--- src/rtl/pl_stage_mem.sv ---
// rtl/pl_stage_mem.sv - memory stage: bounded-wait data bus access, load alignment, MEM/WB register
module pl_stage_mem #(
  parameter int TIMEOUT = 16
) (
  input  logic        clk,
  input  logic        rst,
  input  logic        mvalid,
  input  logic [31:0] malu,
  input  logic [31:0] mb,
  input  logic        mwmem,
  input  logic        mm2reg,
  input  logic [2:0]  mfunct3,
  input  logic        mwreg,
  input  logic [4:0]  mrn,
  output logic        dreq,
  output logic        dwe,
  output logic [31:0] daddr,
  output logic [31:0] dwdata,
  output logic [3:0]  dbe,
  input  logic [31:0] drdata,
  input  logic        dready,
  output logic        mstall,
  output logic        wvalid,
  output logic        wwreg,
  output logic [4:0]  wrn,
  output logic [31:0] wd,
  output logic        wexc,
  output logic [1:0]  wcause
);

  typedef enum logic {IDLE, WAIT} state_t;

  localparam logic [7:0] CNT_LAST = 8'(TIMEOUT - 1);

  state_t      state_q, state_d;
  logic [7:0]  cnt_q, cnt_d;
  logic        wvalid_q, wvalid_d, wwreg_q, wwreg_d, wexc_q, wexc_d;
  logic [4:0]  wrn_q, wrn_d;
  logic [31:0] wd_q, wd_d;
  logic [1:0]  wcause_q, wcause_d;

  logic        memop, size_ok, misal, align_fault, abort, fault;
  logic [7:0]  ld_byte;
  logic [15:0] ld_half;
  logic [31:0] ld_data;

  always_comb begin
    memop = mvalid & (mwmem | mm2reg);
    if (mwmem) size_ok = (mfunct3 == 3'b000) | (mfunct3 == 3'b001) | (mfunct3 == 3'b010);
    else       size_ok = (mfunct3 == 3'b000) | (mfunct3 == 3'b001) | (mfunct3 == 3'b010) |
                         (mfunct3 == 3'b100) | (mfunct3 == 3'b101);
    misal = ((mfunct3[1:0] == 2'b01) & malu[0]) | ((mfunct3[1:0] == 2'b10) & (|malu[1:0]));
    align_fault = memop & (~size_ok | misal);
    // Inputs are held stable during WAIT, so the request stays asserted there unconditionally.
    dreq   = (state_q == WAIT) | (memop & size_ok & ~misal);
    abort  = dreq & ~dready & (cnt_q == CNT_LAST);
    mstall = dreq & ~dready & ~abort;
    fault  = align_fault | abort;
  end

  always_comb begin
    state_d = state_q;
    cnt_d   = cnt_q;
    if (dreq) begin
      if (dready || abort) begin
        state_d = IDLE;
        cnt_d   = 8'd0;
      end else begin
        state_d = WAIT;
        cnt_d   = cnt_q + 8'd1;
      end
    end
  end

  always_comb begin
    dwe    = mwmem;
    daddr  = {malu[31:2], 2'b00};
    dwdata = mb;
    dbe    = 4'b1111;
    case (mfunct3[1:0])
      2'b00: begin
        dwdata = {4{mb[7:0]}};
        if (mwmem) dbe = 4'b0001 << malu[1:0];
      end
      2'b01: begin
        dwdata = {2{mb[15:0]}};
        if (mwmem) dbe = 4'b0011 << {malu[1], 1'b0};
      end
      default: ;
    endcase
  end

  always_comb begin
    case (malu[1:0])
      2'b00:   ld_byte = drdata[7:0];
      2'b01:   ld_byte = drdata[15:8];
      2'b10:   ld_byte = drdata[23:16];
      default: ld_byte = drdata[31:24];
    endcase
    ld_half = malu[1] ? drdata[31:16] : drdata[15:0];
    case (mfunct3)
      3'b000:  ld_data = {{24{ld_byte[7]}}, ld_byte};
      3'b100:  ld_data = {24'd0, ld_byte};
      3'b001:  ld_data = {{16{ld_half[15]}}, ld_half};
      3'b101:  ld_data = {16'd0, ld_half};
      default: ld_data = drdata;
    endcase
  end

  always_comb begin
    wvalid_d = wvalid_q;
    wwreg_d  = wwreg_q;
    wexc_d   = wexc_q;
    wrn_d    = wrn_q;
    wd_d     = wd_q;
    wcause_d = wcause_q;
    if (mstall) begin
      wvalid_d = 1'b0;
      wwreg_d  = 1'b0;
      wexc_d   = 1'b0;
    end else begin
      wvalid_d = mvalid & ~fault;
      wwreg_d  = mwreg & ~fault;
      wexc_d   = fault;
      wrn_d    = mrn;
      wd_d     = mm2reg ? ld_data : malu;
      wcause_d = abort ? 2'b10 : (align_fault ? 2'b01 : 2'b00);
    end
  end

  always_ff @(posedge clk or posedge rst) begin
    if (rst) begin
      state_q  <= IDLE;
      cnt_q    <= 8'd0;
      wvalid_q <= 1'b0;
      wwreg_q  <= 1'b0;
      wexc_q   <= 1'b0;
      wrn_q    <= 5'd0;
      wd_q     <= 32'd0;
      wcause_q <= 2'b00;
    end else begin
      state_q  <= state_d;
      cnt_q    <= cnt_d;
      wvalid_q <= wvalid_d;
      wwreg_q  <= wwreg_d;
      wexc_q   <= wexc_d;
      wrn_q    <= wrn_d;
      wd_q     <= wd_d;
      wcause_q <= wcause_d;
    end
  end

  assign wvalid = wvalid_q;
  assign wwreg  = wwreg_q;
  assign wexc   = wexc_q;
  assign wrn    = wrn_q;
  assign wd     = wd_q;
  assign wcause = wcause_q;

endmodule

--- config.mk ---
export PLATFORM = ihp-sg13g2
export DESIGN_NAME = pl_stage_mem
export DESIGN_NICKNAME = d
export VERILOG_FILES = /design/src/rtl/pl_stage_mem.sv
export SDC_FILE = /design/constraint.sdc
export NUM_CORES = 1
export LEC_CHECK = 0
export BUFFER_PORTS_ARGS = -buffer_cell sg13g2_buf_2
export CORE_ASPECT_RATIO = 1.75
export CORE_UTILIZATION = 47
export CTS_CLUSTER_SIZE = 6
export DETAILED_ROUTE_END_ITERATION = 6
export PLACE_DENSITY = 0.83
export SETUP_SLACK_MARGIN = 0.1
export SKIP_CTS_REPAIR_TIMING = 1
export SYNTH_ARGS = -nofsm -noshare
export SYNTH_HDL_FRONTEND = slang
export SYNTH_SLANG_ARGS = --single-unit
--- constraint.sdc ---
create_clock -name clk -period 1.6 [get_ports clk]
set_input_delay 0.08 -clock clk [delete_from_list [all_inputs] [get_ports clk]]
set_output_delay 0.08 -clock clk [all_outputs]
set_load 0.01 [all_outputs]
==> results.sh, run 1 <==
export IMPL_post_synthesis_sequential_area_ratio=0.391
export IMPL_min_path_cells=2
export IMPL_hold_viol=0
export IMPL_synth_area_leaders="sg13g2_dfrbpq_1, sg13g2_mux2_1, sg13g2_buf_1"
export IMPL_drive_above_1_share=0.375
export IMPL_ys_ff_latch=51
export IMPL_timing_critical_path_fanout_max=8
export IMPL_pwr_share_seq=0.575
export IMPL_gpl_congestion=0.624
export IMPL_worstHoldPathType="input pin to flip-flop"
export IMPL_yosysUniqueCellTypes=28
export IMPL_clk_pin_slew_worst_paths_ns=0.03
export IMPL_design_final_nets=740
export IMPL_p_sw_mw=0.746
export IMPL_cp_data_arrival_time_ns=1.34
export IMPL_tritoncts="done"
export IMPL_totalPowerFinal_mw=3.43
export IMPL_cpPeakStageDelay_ns=0.27
export IMPL_worst_slew_pin_slew_ns=0.322
export IMPL_reg2reg_depth=6
export IMPL_rsz0062_at_grt="false"
export IMPL_category_of_the_worst_setup_path_capture_point="output pin"
export IMPL_grt_pass1_wl_mm=28.2
export IMPL_postRouteAntennaNets=0
export IMPL_critical_path_cell_count=7
export IMPL_combPwrFrac=0.214
export IMPL_synth_largest_area_cell="sg13g2_dfrbpq_1"
export IMPL_drt_total_wl_mm=19.0
export IMPL_p_clk_frac=0.212
export IMPL_antenna_found_initial=0
export IMPL_final_setup_skew_ns=0.00495
export IMPL_crit_path_top_delay_cell="sg13g2_and4_2"
export IMPL_pre_cts_slack_ns=0.183
export IMPL_synthesis_warning_total=1
export IMPL_floorplan_tapcells=0
export IMPL_root_buffer="sg13g2_buf_8"
export IMPL_cell_type_group_with_the_largest_total_delay_on_the_critical_path="buffers and inverters"
export IMPL_antenna_cells_inserted=0
export IMPL_worstSetupPathType="flip-flop to output pin"
export IMPL_wire_per_inst_um=30.0
export IMPL_globalRoute_totalOverflow=0
export IMPL_tritoncts_num_sinks=51
export IMPL_power_density_cell_area_nw_per_um2=414
export IMPL_die_h_um=189
export IMPL_detail_route_drc_violations=0
export IMPL_floorplan_rows=40
export IMPL_max_slew_margin_rel=0.872
export IMPL_final_count_of_negative_setup_slack_endpoints=0
export IMPL_final_setup_worst_slack_ns=0.182
export IMPL_grt_max_degree=9
export IMPL_total_leakage_power_nw=369
export IMPL_area_growth_syn_to_layout_pct=29.8
export IMPL_clk_latency_ns=0.17
export IMPL_drtPass1Iterations=4
export IMPL_max_cap_violations=0
export IMPL_core_um2=13300
export IMPL_final_setup_tns_ns=0
export IMPL_path_cells="and4_2 > a21oi_1 > o21ai_1 > buf_2 > buf_2 > inv_1 > buf_2"
export IMPL_i_o_pin_count=224
export IMPL_drt_iter0_drc=291
export IMPL_final_max_slew_violation_count=0
export IMPL_synth_top_flop_cell="sg13g2_dfrbpq_1"
export IMPL_die_w_um=123
export IMPL_synth_area_per_cell_um2=15.2
export IMPL_cp_data_required_time_ns=1.52
export IMPL_crit_path_frequent_cell="sg13g2_buf_2"
export IMPL_timing_critical_path_from_type="flip-flop"
export IMPL_tritoncts_num_buffers=9
export IMPL_status="completed"
export IMPL_clock_fmax_mhz=705
export IMPL_htreeDepth=3
export IMPL_dpl_hpwl_mm=16.3
export IMPL_synthesis_area_um2=6390
export IMPL_placement_io_buffers=221
export IMPL_global_route_usage_total=0.109
export IMPL_p_int_mw=2.69
export IMPL_synth_cells=420
export IMPL_vdd_ir_drop_worst_mv=4.13
export IMPL_netlist_area_leader_share=0.391
export IMPL_switching_share=0.217
export IMPL_finalWorstPathRequiredPeriod_ns=1.42
export IMPL_final_min_period_over_clock_period=0.887
export IMPL_final_cell_count_no_fill=632
export IMPL_grt_pass1_vias=3835
export IMPL_initial_core_util=0.481
export IMPL_path_buf_inv=4
export IMPL_routed_via_count=3795
export IMPL_drv_fanout=0
export IMPL_clockBufferDepth=2
export IMPL_drt_vias_per_instance=6.00
export IMPL_placed_cells_incl_taps=615
export IMPL_fp_dieArea_um2=23300
-- cell families after synthesis --
logic type             count (synthesis)  synth area share
AO/OA/AOI/OAI                        134             0.228
buffers and inverters                 95             0.133
flip-flops                            51             0.391
multiplexers                          38             0.111
other                                  1           0.00114
AND/OR/NAND/NOR                      101             0.136
-- path summary, 6_finish.rpt --
check | slack, ns | endpoint | start
worst max register to register | 0.19 | wrn[1] | cnt_q[0]
min in group asynchronous | 0.25 | wrn[3] | rst
worst max-delay path | 0.18 | mstall | cnt_q[0]
worst min-delay path | 0.06 | wwreg | mwreg
worst min register to register | 0.29 | wcause[1] | wcause[1]
max in group asynchronous | 0.89 | cnt_q[4] | rst
-- Yosys cell counts, types with 2 or more instances --
| master | count |
|---|---|
| sg13g2_a21oi_1 | 37 |
| sg13g2_o21ai_1 | 33 |
| sg13g2_and2_1 | 6 |
| sg13g2_a221oi_1 | 27 |
| sg13g2_a22oi_1 | 21 |
| sg13g2_nand2b_1 | 6 |
| sg13g2_nor2b_1 | 25 |
| sg13g2_buf_8 | 5 |
| sg13g2_buf_1 | 58 |
| sg13g2_nor4_1 | 3 |
| sg13g2_mux2_1 | 37 |
| sg13g2_inv_1 | 20 |
| sg13g2_nand3b_1 | 3 |
| sg13g2_or4_1 | 2 |
| sg13g2_nand2_1 | 16 |
| sg13g2_buf_4 | 4 |
| sg13g2_buf_16 | 2 |
| sg13g2_nand3_1 | 5 |
| sg13g2_nor2_1 | 29 |
| sg13g2_a21o_1 | 16 |
| sg13g2_buf_2 | 6 |
| sg13g2_dfrbpq_1 | 51 |
| sg13g2_nor3_1 | 2 |
| sg13g2_or2_1 | 2 |
-- per-stage QoR --
step | area (µm²) | hold WS, ns | util
after floorplan | 6400 | 0.167 | -
after global placement | 8030 | 0.232 | 0.605
after detailed placement | 8030 | 0.242 | 0.605
after CTS | 8270 | 0.0527 | 0.623
after global routing | 8300 | 0.0452 | 0.625
final | 8300 | 0.0623 | 0.625
-- power groups by stage --
stage	registers (mW)	clock network [mW]	logic, mW
floorplan	2.00	0	0.375
global placement	1.98	0	0.714
detailed placement	1.98	0	0.731
CTS	1.97	0.743	0.733
global route	1.99	0.785	0.801
finish	1.97	0.727	0.733
-- layout make-up --
class,instances,area [µm²]
Clock buffer,9,212
Clock inverter,5,27.2
Fill cell,701,4980
Inverter,20,109
Multi-Input combinational cell,273,3040
Sequential cell,51,2500
Tie cell,2,14.5
Timing Repair Buffer,272,2400
-- routing by layer --
layer   part of all wire  routed length, µm  GRT usage  vias up
Metal4             0.048                905    0.00481        2
Metal1                 -                  -          -     1917
Metal3              0.39               7380      0.149      119
Metal5            0.0018                 35          0        -
Metal2              0.56              10600      0.304     1757
-- sequential cells by signal, summed over array words and instances, names as in the netlist --
register and flops:
cnt_q 8, state_q 1, wcause 2, wd 32, wexc 1, wrn 5
wvalid 1, wwreg 1
-- cells in the final DEF (no fill, tap or decap), drive strengths merged --
cell type  count
a21o          16
a21oi         37
a221oi        27
a22oi         21
and2           6
and4           1
buf          281
dfrbpq        51
inv           25
mux2          37
mux4           1
nand2         16
nand2b         6
nand3          5
nand3b         3
nand4          1
nor2          29
nor2b         25
nor3           2
nor4           3
o21ai         33
or2            2
or4            2
tielo          2
(Power assumes the default switching activity.)
==> run 2, diff against run 1 <==
- BUFFER_PORTS_ARGS: -buffer_cell sg13g2_buf_2 -> default
- CORE_UTILIZATION: 47 -> 55
- DONT_BUFFER_PORTS: default -> 1
- PLACE_DENSITY: 0.83 -> 0.72
==> run 2 against run 1 <==
Net effect:
- clock power is essentially flat
- cell area down 25%
- routed wire length decreased by 16%
- highest routed layer unchanged
- via count is 20% lower
- critical path type is now flip-flop to flip-flop
==> results.sh, run 2 (synthesis results as in run 1) <==
export IMPL_status="completed"
export IMPL_drv_fanout=0
export IMPL_fp_dieArea_um2=20700
export IMPL_gr_usage_metal3=0.143
export IMPL_drt_vias_per_instance=7.60
export IMPL_clockBufferDepth=2
export IMPL_root_buffer="sg13g2_buf_8"
export IMPL_clk_latency_ns=0.17
export IMPL_mostFrequentLayoutCell="sg13g2_dfrbpq_1"
export IMPL_die_h_um=178
export IMPL_fillCellCount=622
export IMPL_critical_path_cell_count=7
export IMPL_path_buf_inv=3
export IMPL_clk_pin_slew_worst_paths_ns=0.03
export IMPL_drive_above_1_share=0.0402
export IMPL_gpl_congestion=0.579
export IMPL_detail_route_drc_violations=0
export IMPL_grt_max_degree=43
export IMPL_cp_data_arrival_time_ns=1.51
export IMPL_final_count_of_negative_setup_slack_endpoints=0
export IMPL_final_setup_worst_slack_ns=0.144
export IMPL_design_final_nets=506
export IMPL_placement_io_buffers=0
export IMPL_wire_per_inst_um=40.1
export IMPL_core_um2=11300
export IMPL_cp_data_required_time_ns=1.65
export IMPL_grt_pass1_vias=2861
export IMPL_worst_slew_pin_slew_ns=0.308
export IMPL_global_route_usage_metal4=0.00187
export IMPL_regToRegEndpoint="wd[7]"
export IMPL_totalPowerFinal_mw=3.13
export IMPL_grt_pass1_wl_mm=22.6
export IMPL_worstHoldPathType="input pin to flip-flop"
export IMPL_initial_core_util=0.564
export IMPL_hold_viol=0
export IMPL_tritoncts_num_sinks=51
export IMPL_cpPeakStageDelay_ns=0.27
export IMPL_floorplan_tapcells=0
export IMPL_htreeDepth=3
export IMPL_area_growth_syn_to_layout_pct=-2.72
export IMPL_drt_total_wl_mm=15.9
export IMPL_final_setup_tns_ns=0
export IMPL_tritoncts="done"
export IMPL_worstSetupPathType="flip-flop to flip-flop"
export IMPL_die_w_um=117
export IMPL_max_slew_margin_rel=0.877
export IMPL_setup_crit_start="cnt_q[0]"
export IMPL_path_cells="and4_2 > a21oi_1 > o21ai_1 > buf_2 > buf_8 > buf_1 > mux2_1"
export IMPL_max_cap_violations=0
export IMPL_final_setup_skew_ns=0.00440
export IMPL_ff_latch_area_um2=2500
export IMPL_total_leakage_power_nw=355
export IMPL_routed_via_count=3023
export IMPL_clock_fmax_mhz=687
export IMPL_category_of_the_worst_setup_path_capture_point="flip-flop"
export IMPL_reg2reg_depth=7
export IMPL_power_density_cell_area_nw_per_um2=503
export IMPL_antenna_cells_inserted=0
export IMPL_grt_busiest_layer="Metal2"
export IMPL_tritoncts_num_buffers=9
export IMPL_timing_critical_path_fanout_max=8
export IMPL_final_cell_mix="sg13g2_dfrbpq_1, sg13g2_a21oi_1, sg13g2_mux2_1, sg13g2_o21ai_1, sg13g2_buf_1"
export IMPL_postRouteAntennaNets=0
export IMPL_crit_path_top_delay_cell="sg13g2_and4_2"
export IMPL_timing_critical_path_from_type="flip-flop"
export IMPL_antenna_found_initial=0
export IMPL_global_route_usage_total=0.103
export IMPL_dpl_hpwl_mm=13.2
export IMPL_reg2reg_slack_ns=0.14
export IMPL_globalRoute_totalOverflow=0
export IMPL_i_o_pin_count=224
export IMPL_final_min_period_over_clock_period=0.910
export IMPL_rsz0062_at_grt="false"
export IMPL_timing_critical_path_to="wd[7]"
export IMPL_floorplan_rows=37
export IMPL_grt_metal2_usage=0.287
export IMPL_final_max_slew_violation_count=0
export IMPL_multiInputGateArea_um2=3040
export IMPL_pre_cts_slack_ns=0.185
export IMPL_vdd_ir_drop_worst_mv=3.40
export IMPL_worstReg2RegStart="cnt_q[0]"
export IMPL_finalWorstPathRequiredPeriod_ns=1.46
export IMPL_cell_type_group_with_the_largest_total_delay_on_the_critical_path="buffers and inverters"
export IMPL_drt_iter0_drc=261
export IMPL_drtPass1Iterations=4
export IMPL_largest_register_ffs=32
## run 2: layout make-up
class / instances / share of cell area
Multi-Input combinational cell: 273 / 0.489
Sequential cell: 51 / 0.402
Inverter: 20 / 0.0175
Clock buffer: 9 / 0.0341
Tie cell: 2 / 0.00233
Timing Repair Buffer: 38 / 0.0513
Clock inverter: 5 / 0.00438
## run 2: stage by stage
step	util	hold WS, ns	cells	area, µm²
finish	0.548	0.0353	398	6220
global route	0.548	0.0149	398	6220
CTS	0.542	-0.0192	391	6150
detailed placement	0.521	0.160	377	5910
global placement	0.521	0.160	377	5910
floorplan	-	0.167	421	6400
## run 2: how the worst min path moves through the flow
stage | from | to | slack [ns] | cells after the start
2_1_floorplan | mvalid | wvalid | 0.17 | 1
3_3_place_gp | malu[13] | daddr[13] | 0.16 | 0
3_5_place_dp | malu[15] | daddr[15] | 0.16 | 0
4_1_cts | mwreg | wwreg | -0.02 | 1
5_1_grt | mrn[1] | wrn[1] | 0.01 | 1
6_report | mrn[0] | wrn[0] | 0.04 | 1
## run 2: metal layers
metal   up-vias  wire length, µm
Metal5        -                2
Metal4        2              413
Metal3       91             6390
Metal2     1474             9140
Metal1     1456                -
## run 2: report_power, final
part	internal (mW)	switching, mW	total [mW]
Combinational	0.180	0.193	0.373
Sequential	1.90	0.121	2.02
Clock	0.423	0.306	0.730
Total	2.51	0.620	3.13
## run 2: worst register-to-register path, delay by kind of cell, from the launching register on
kind | cells | stage delay (ns)
buf+inv | 3 | 0.38
mux | 1 | 0.19
simple gates | 1 | 0.27
flops | 1 | 0.26
compound gates | 2 | 0.24
==> run 3, diff against run 2 <==
- CTS_CLUSTER_SIZE: 6 -> 5
- MAX_ROUTING_LAYER: default -> Metal4
==> run 3 against run 2 <==
Net effect:
- clock power barely moved
- final cell count did not move
- sequential share of layout area did not move
==> results.sh, run 3 (synthesis results as in run 1) <==
export IMPL_root_buffer="sg13g2_buf_8"
export IMPL_antenna_found_initial=0
export IMPL_grt_pass1_wl_mm=22.6
export IMPL_clk_pin_slew_worst_paths_ns=0.03
export IMPL_drt_vias_per_instance=7.59
export IMPL_timing_critical_path_fanout_max=8
export IMPL_final_count_of_negative_setup_slack_endpoints=0
export IMPL_reg2reg_depth=7
export IMPL_multiInputGateArea_um2=3040
export IMPL_i_o_pin_count=224
export IMPL_total_leakage_power_nw=355
export IMPL_max_slew_margin_rel=0.876
export IMPL_drt_total_wl_mm=16.0
export IMPL_cpPeakStageDelay_ns=0.27
export IMPL_tritoncts_num_buffers=9
export IMPL_die_w_um=117
export IMPL_regToRegEndpoint="wd[7]"
export IMPL_final_cell_mix="sg13g2_dfrbpq_1, sg13g2_a21oi_1, sg13g2_mux2_1, sg13g2_o21ai_1, sg13g2_buf_1"
export IMPL_grt_pass1_vias=2876
export IMPL_whs_ns=0.0357
export IMPL_grt_max_degree=43
export IMPL_reg2reg_slack_ns=0.14
export IMPL_global_route_usage_total=0.144
export IMPL_fp_dieArea_um2=20700
export IMPL_die_h_um=178
export IMPL_whs_endpoint="wrn[0]"
export IMPL_drv_fanout=0
export IMPL_area_growth_syn_to_layout_pct=-2.72
export IMPL_drt_iter0_drc=263
export IMPL_drtPass1Iterations=4
export IMPL_globalRoute_totalOverflow=0
export IMPL_fillCellCount=622
export IMPL_drive_above_1_share=0.0402
export IMPL_htreeDepth=3
export IMPL_status="completed"
export IMPL_tritoncts_num_sinks=51
export IMPL_path_cells="and4_2 > a21oi_1 > o21ai_1 > buf_2 > buf_8 > buf_1 > mux2_1"
export IMPL_finalWorstPathRequiredPeriod_ns=1.46
export IMPL_design_final_nets=506
export IMPL_postRouteAntennaNets=0
export IMPL_detail_route_drc_violations=0
export IMPL_final_setup_skew_ns=0.00438
export IMPL_cp_data_required_time_ns=1.65
export IMPL_timing_critical_path_from_type="flip-flop"
export IMPL_final_setup_tns_ns=0
export IMPL_clock_fmax_mhz=683
export IMPL_worst_slew_pin_slew_ns=0.310
export IMPL_tritoncts="done"
export IMPL_min_path_cells=1
export IMPL_wire_per_inst_um=40.1
export IMPL_worstSetupPathType="flip-flop to flip-flop"
export IMPL_ff_latch_area_um2=2500
export IMPL_floorplan_rows=37
export IMPL_category_of_the_worst_setup_path_capture_point="flip-flop"
export IMPL_largest_register_ffs=32
export IMPL_antenna_cells_inserted=0
export IMPL_min_from="mrn[0]"
export IMPL_vdd_ir_drop_worst_mv=3.40
export IMPL_crit_path_top_delay_cell="sg13g2_and4_2"
export IMPL_clockBufferDepth=2
export IMPL_power_density_cell_area_nw_per_um2=503
export IMPL_worstHoldPathType="input pin to flip-flop"
export IMPL_core_um2=11300
export IMPL_initial_core_util=0.564
export IMPL_mostFrequentLayoutCell="sg13g2_dfrbpq_1"
export IMPL_worstReg2RegStart="cnt_q[0]"
export IMPL_dpl_hpwl_mm=13.2
export IMPL_placement_io_buffers=0
export IMPL_final_max_slew_violation_count=0
export IMPL_clk_latency_ns=0.17
export IMPL_max_cap_violations=0
export IMPL_gpl_congestion=0.726
export IMPL_rsz0062_at_grt="false"
export IMPL_routed_via_count=3021
export IMPL_floorplan_tapcells=0
export IMPL_hold_viol=0
export IMPL_cp_data_arrival_time_ns=1.52
export IMPL_final_core_util=0.548
export IMPL_final_min_period_over_clock_period=0.915
==> run 3: cell counts in the layout (fill, tap and decap cells not counted) <==
No cell type changed its count.
==> run 3: final cells by class <==
type | instances | share of cell area
timing repair buffer | 38 | 0.0513
clock inverter | 5 | 0.00438
sequential | 51 | 0.402
multi-input combinational | 273 | 0.489
tie | 2 | 0.00233
inverter | 20 | 0.0175
clock buffer | 9 | 0.0341
==> run 3: per-stage QoR <==
stage | worst slack (ns) | power, mW | cells | instance area [µm²]
after floorplan | 0.420 | 2.37 | 421 | 6400
after global placement | 0.237 | 2.39 | 377 | 5910
after detailed placement | 0.185 | 2.40 | 377 | 5910
after CTS | 0.0758 | 3.13 | 391 | 6150
after global routing | 0.0832 | 3.24 | 398 | 6220
final | 0.136 | 3.13 | 398 | 6220
==> run 3: worst max path at each step <==
stage          startpoint       end  slack, ns  cells after the start
2_1_floorplan         rst  cnt_q[0]       0.42                      1
3_3_place_gp     cnt_q[0]    wd[11]       0.24                      6
3_5_place_dp     cnt_q[0]    wd[15]       0.19                      6
4_1_cts          cnt_q[0]    mstall       0.08                      6
5_1_grt          cnt_q[0]     wd[7]       0.08                      7
6_report         cnt_q[0]     wd[7]       0.14                      7
==> run 3: worst max-delay path, delay by kind of cell, from the launching register on <==
| family | cells | cell delay [ns] |
|---|---|---|
| compound gates | 2 | 0.24 |
| buf+inv | 3 | 0.38 |
| simple gates | 1 | 0.27 |
| flops | 1 | 0.26 |
| mux | 1 | 0.19 |
==> run 3: layer usage <==
metal / part of all wire / global-route usage / wire [µm]
Metal2: 0.57 / 0.287 / 9160
Metal3: 0.40 / 0.144 / 6420
Metal4: 0.024 / 0.00211 / 391
Metal5: 0 / - / 0
==> run 3: report_power, final <==
group | total (mW) | switching, mW | internal [mW]
sequential | 2.03 | 0.122 | 1.90
combinational | 0.373 | 0.193 | 0.180
clock | 0.732 | 0.309 | 0.423
total | 3.13 | 0.623 | 2.51
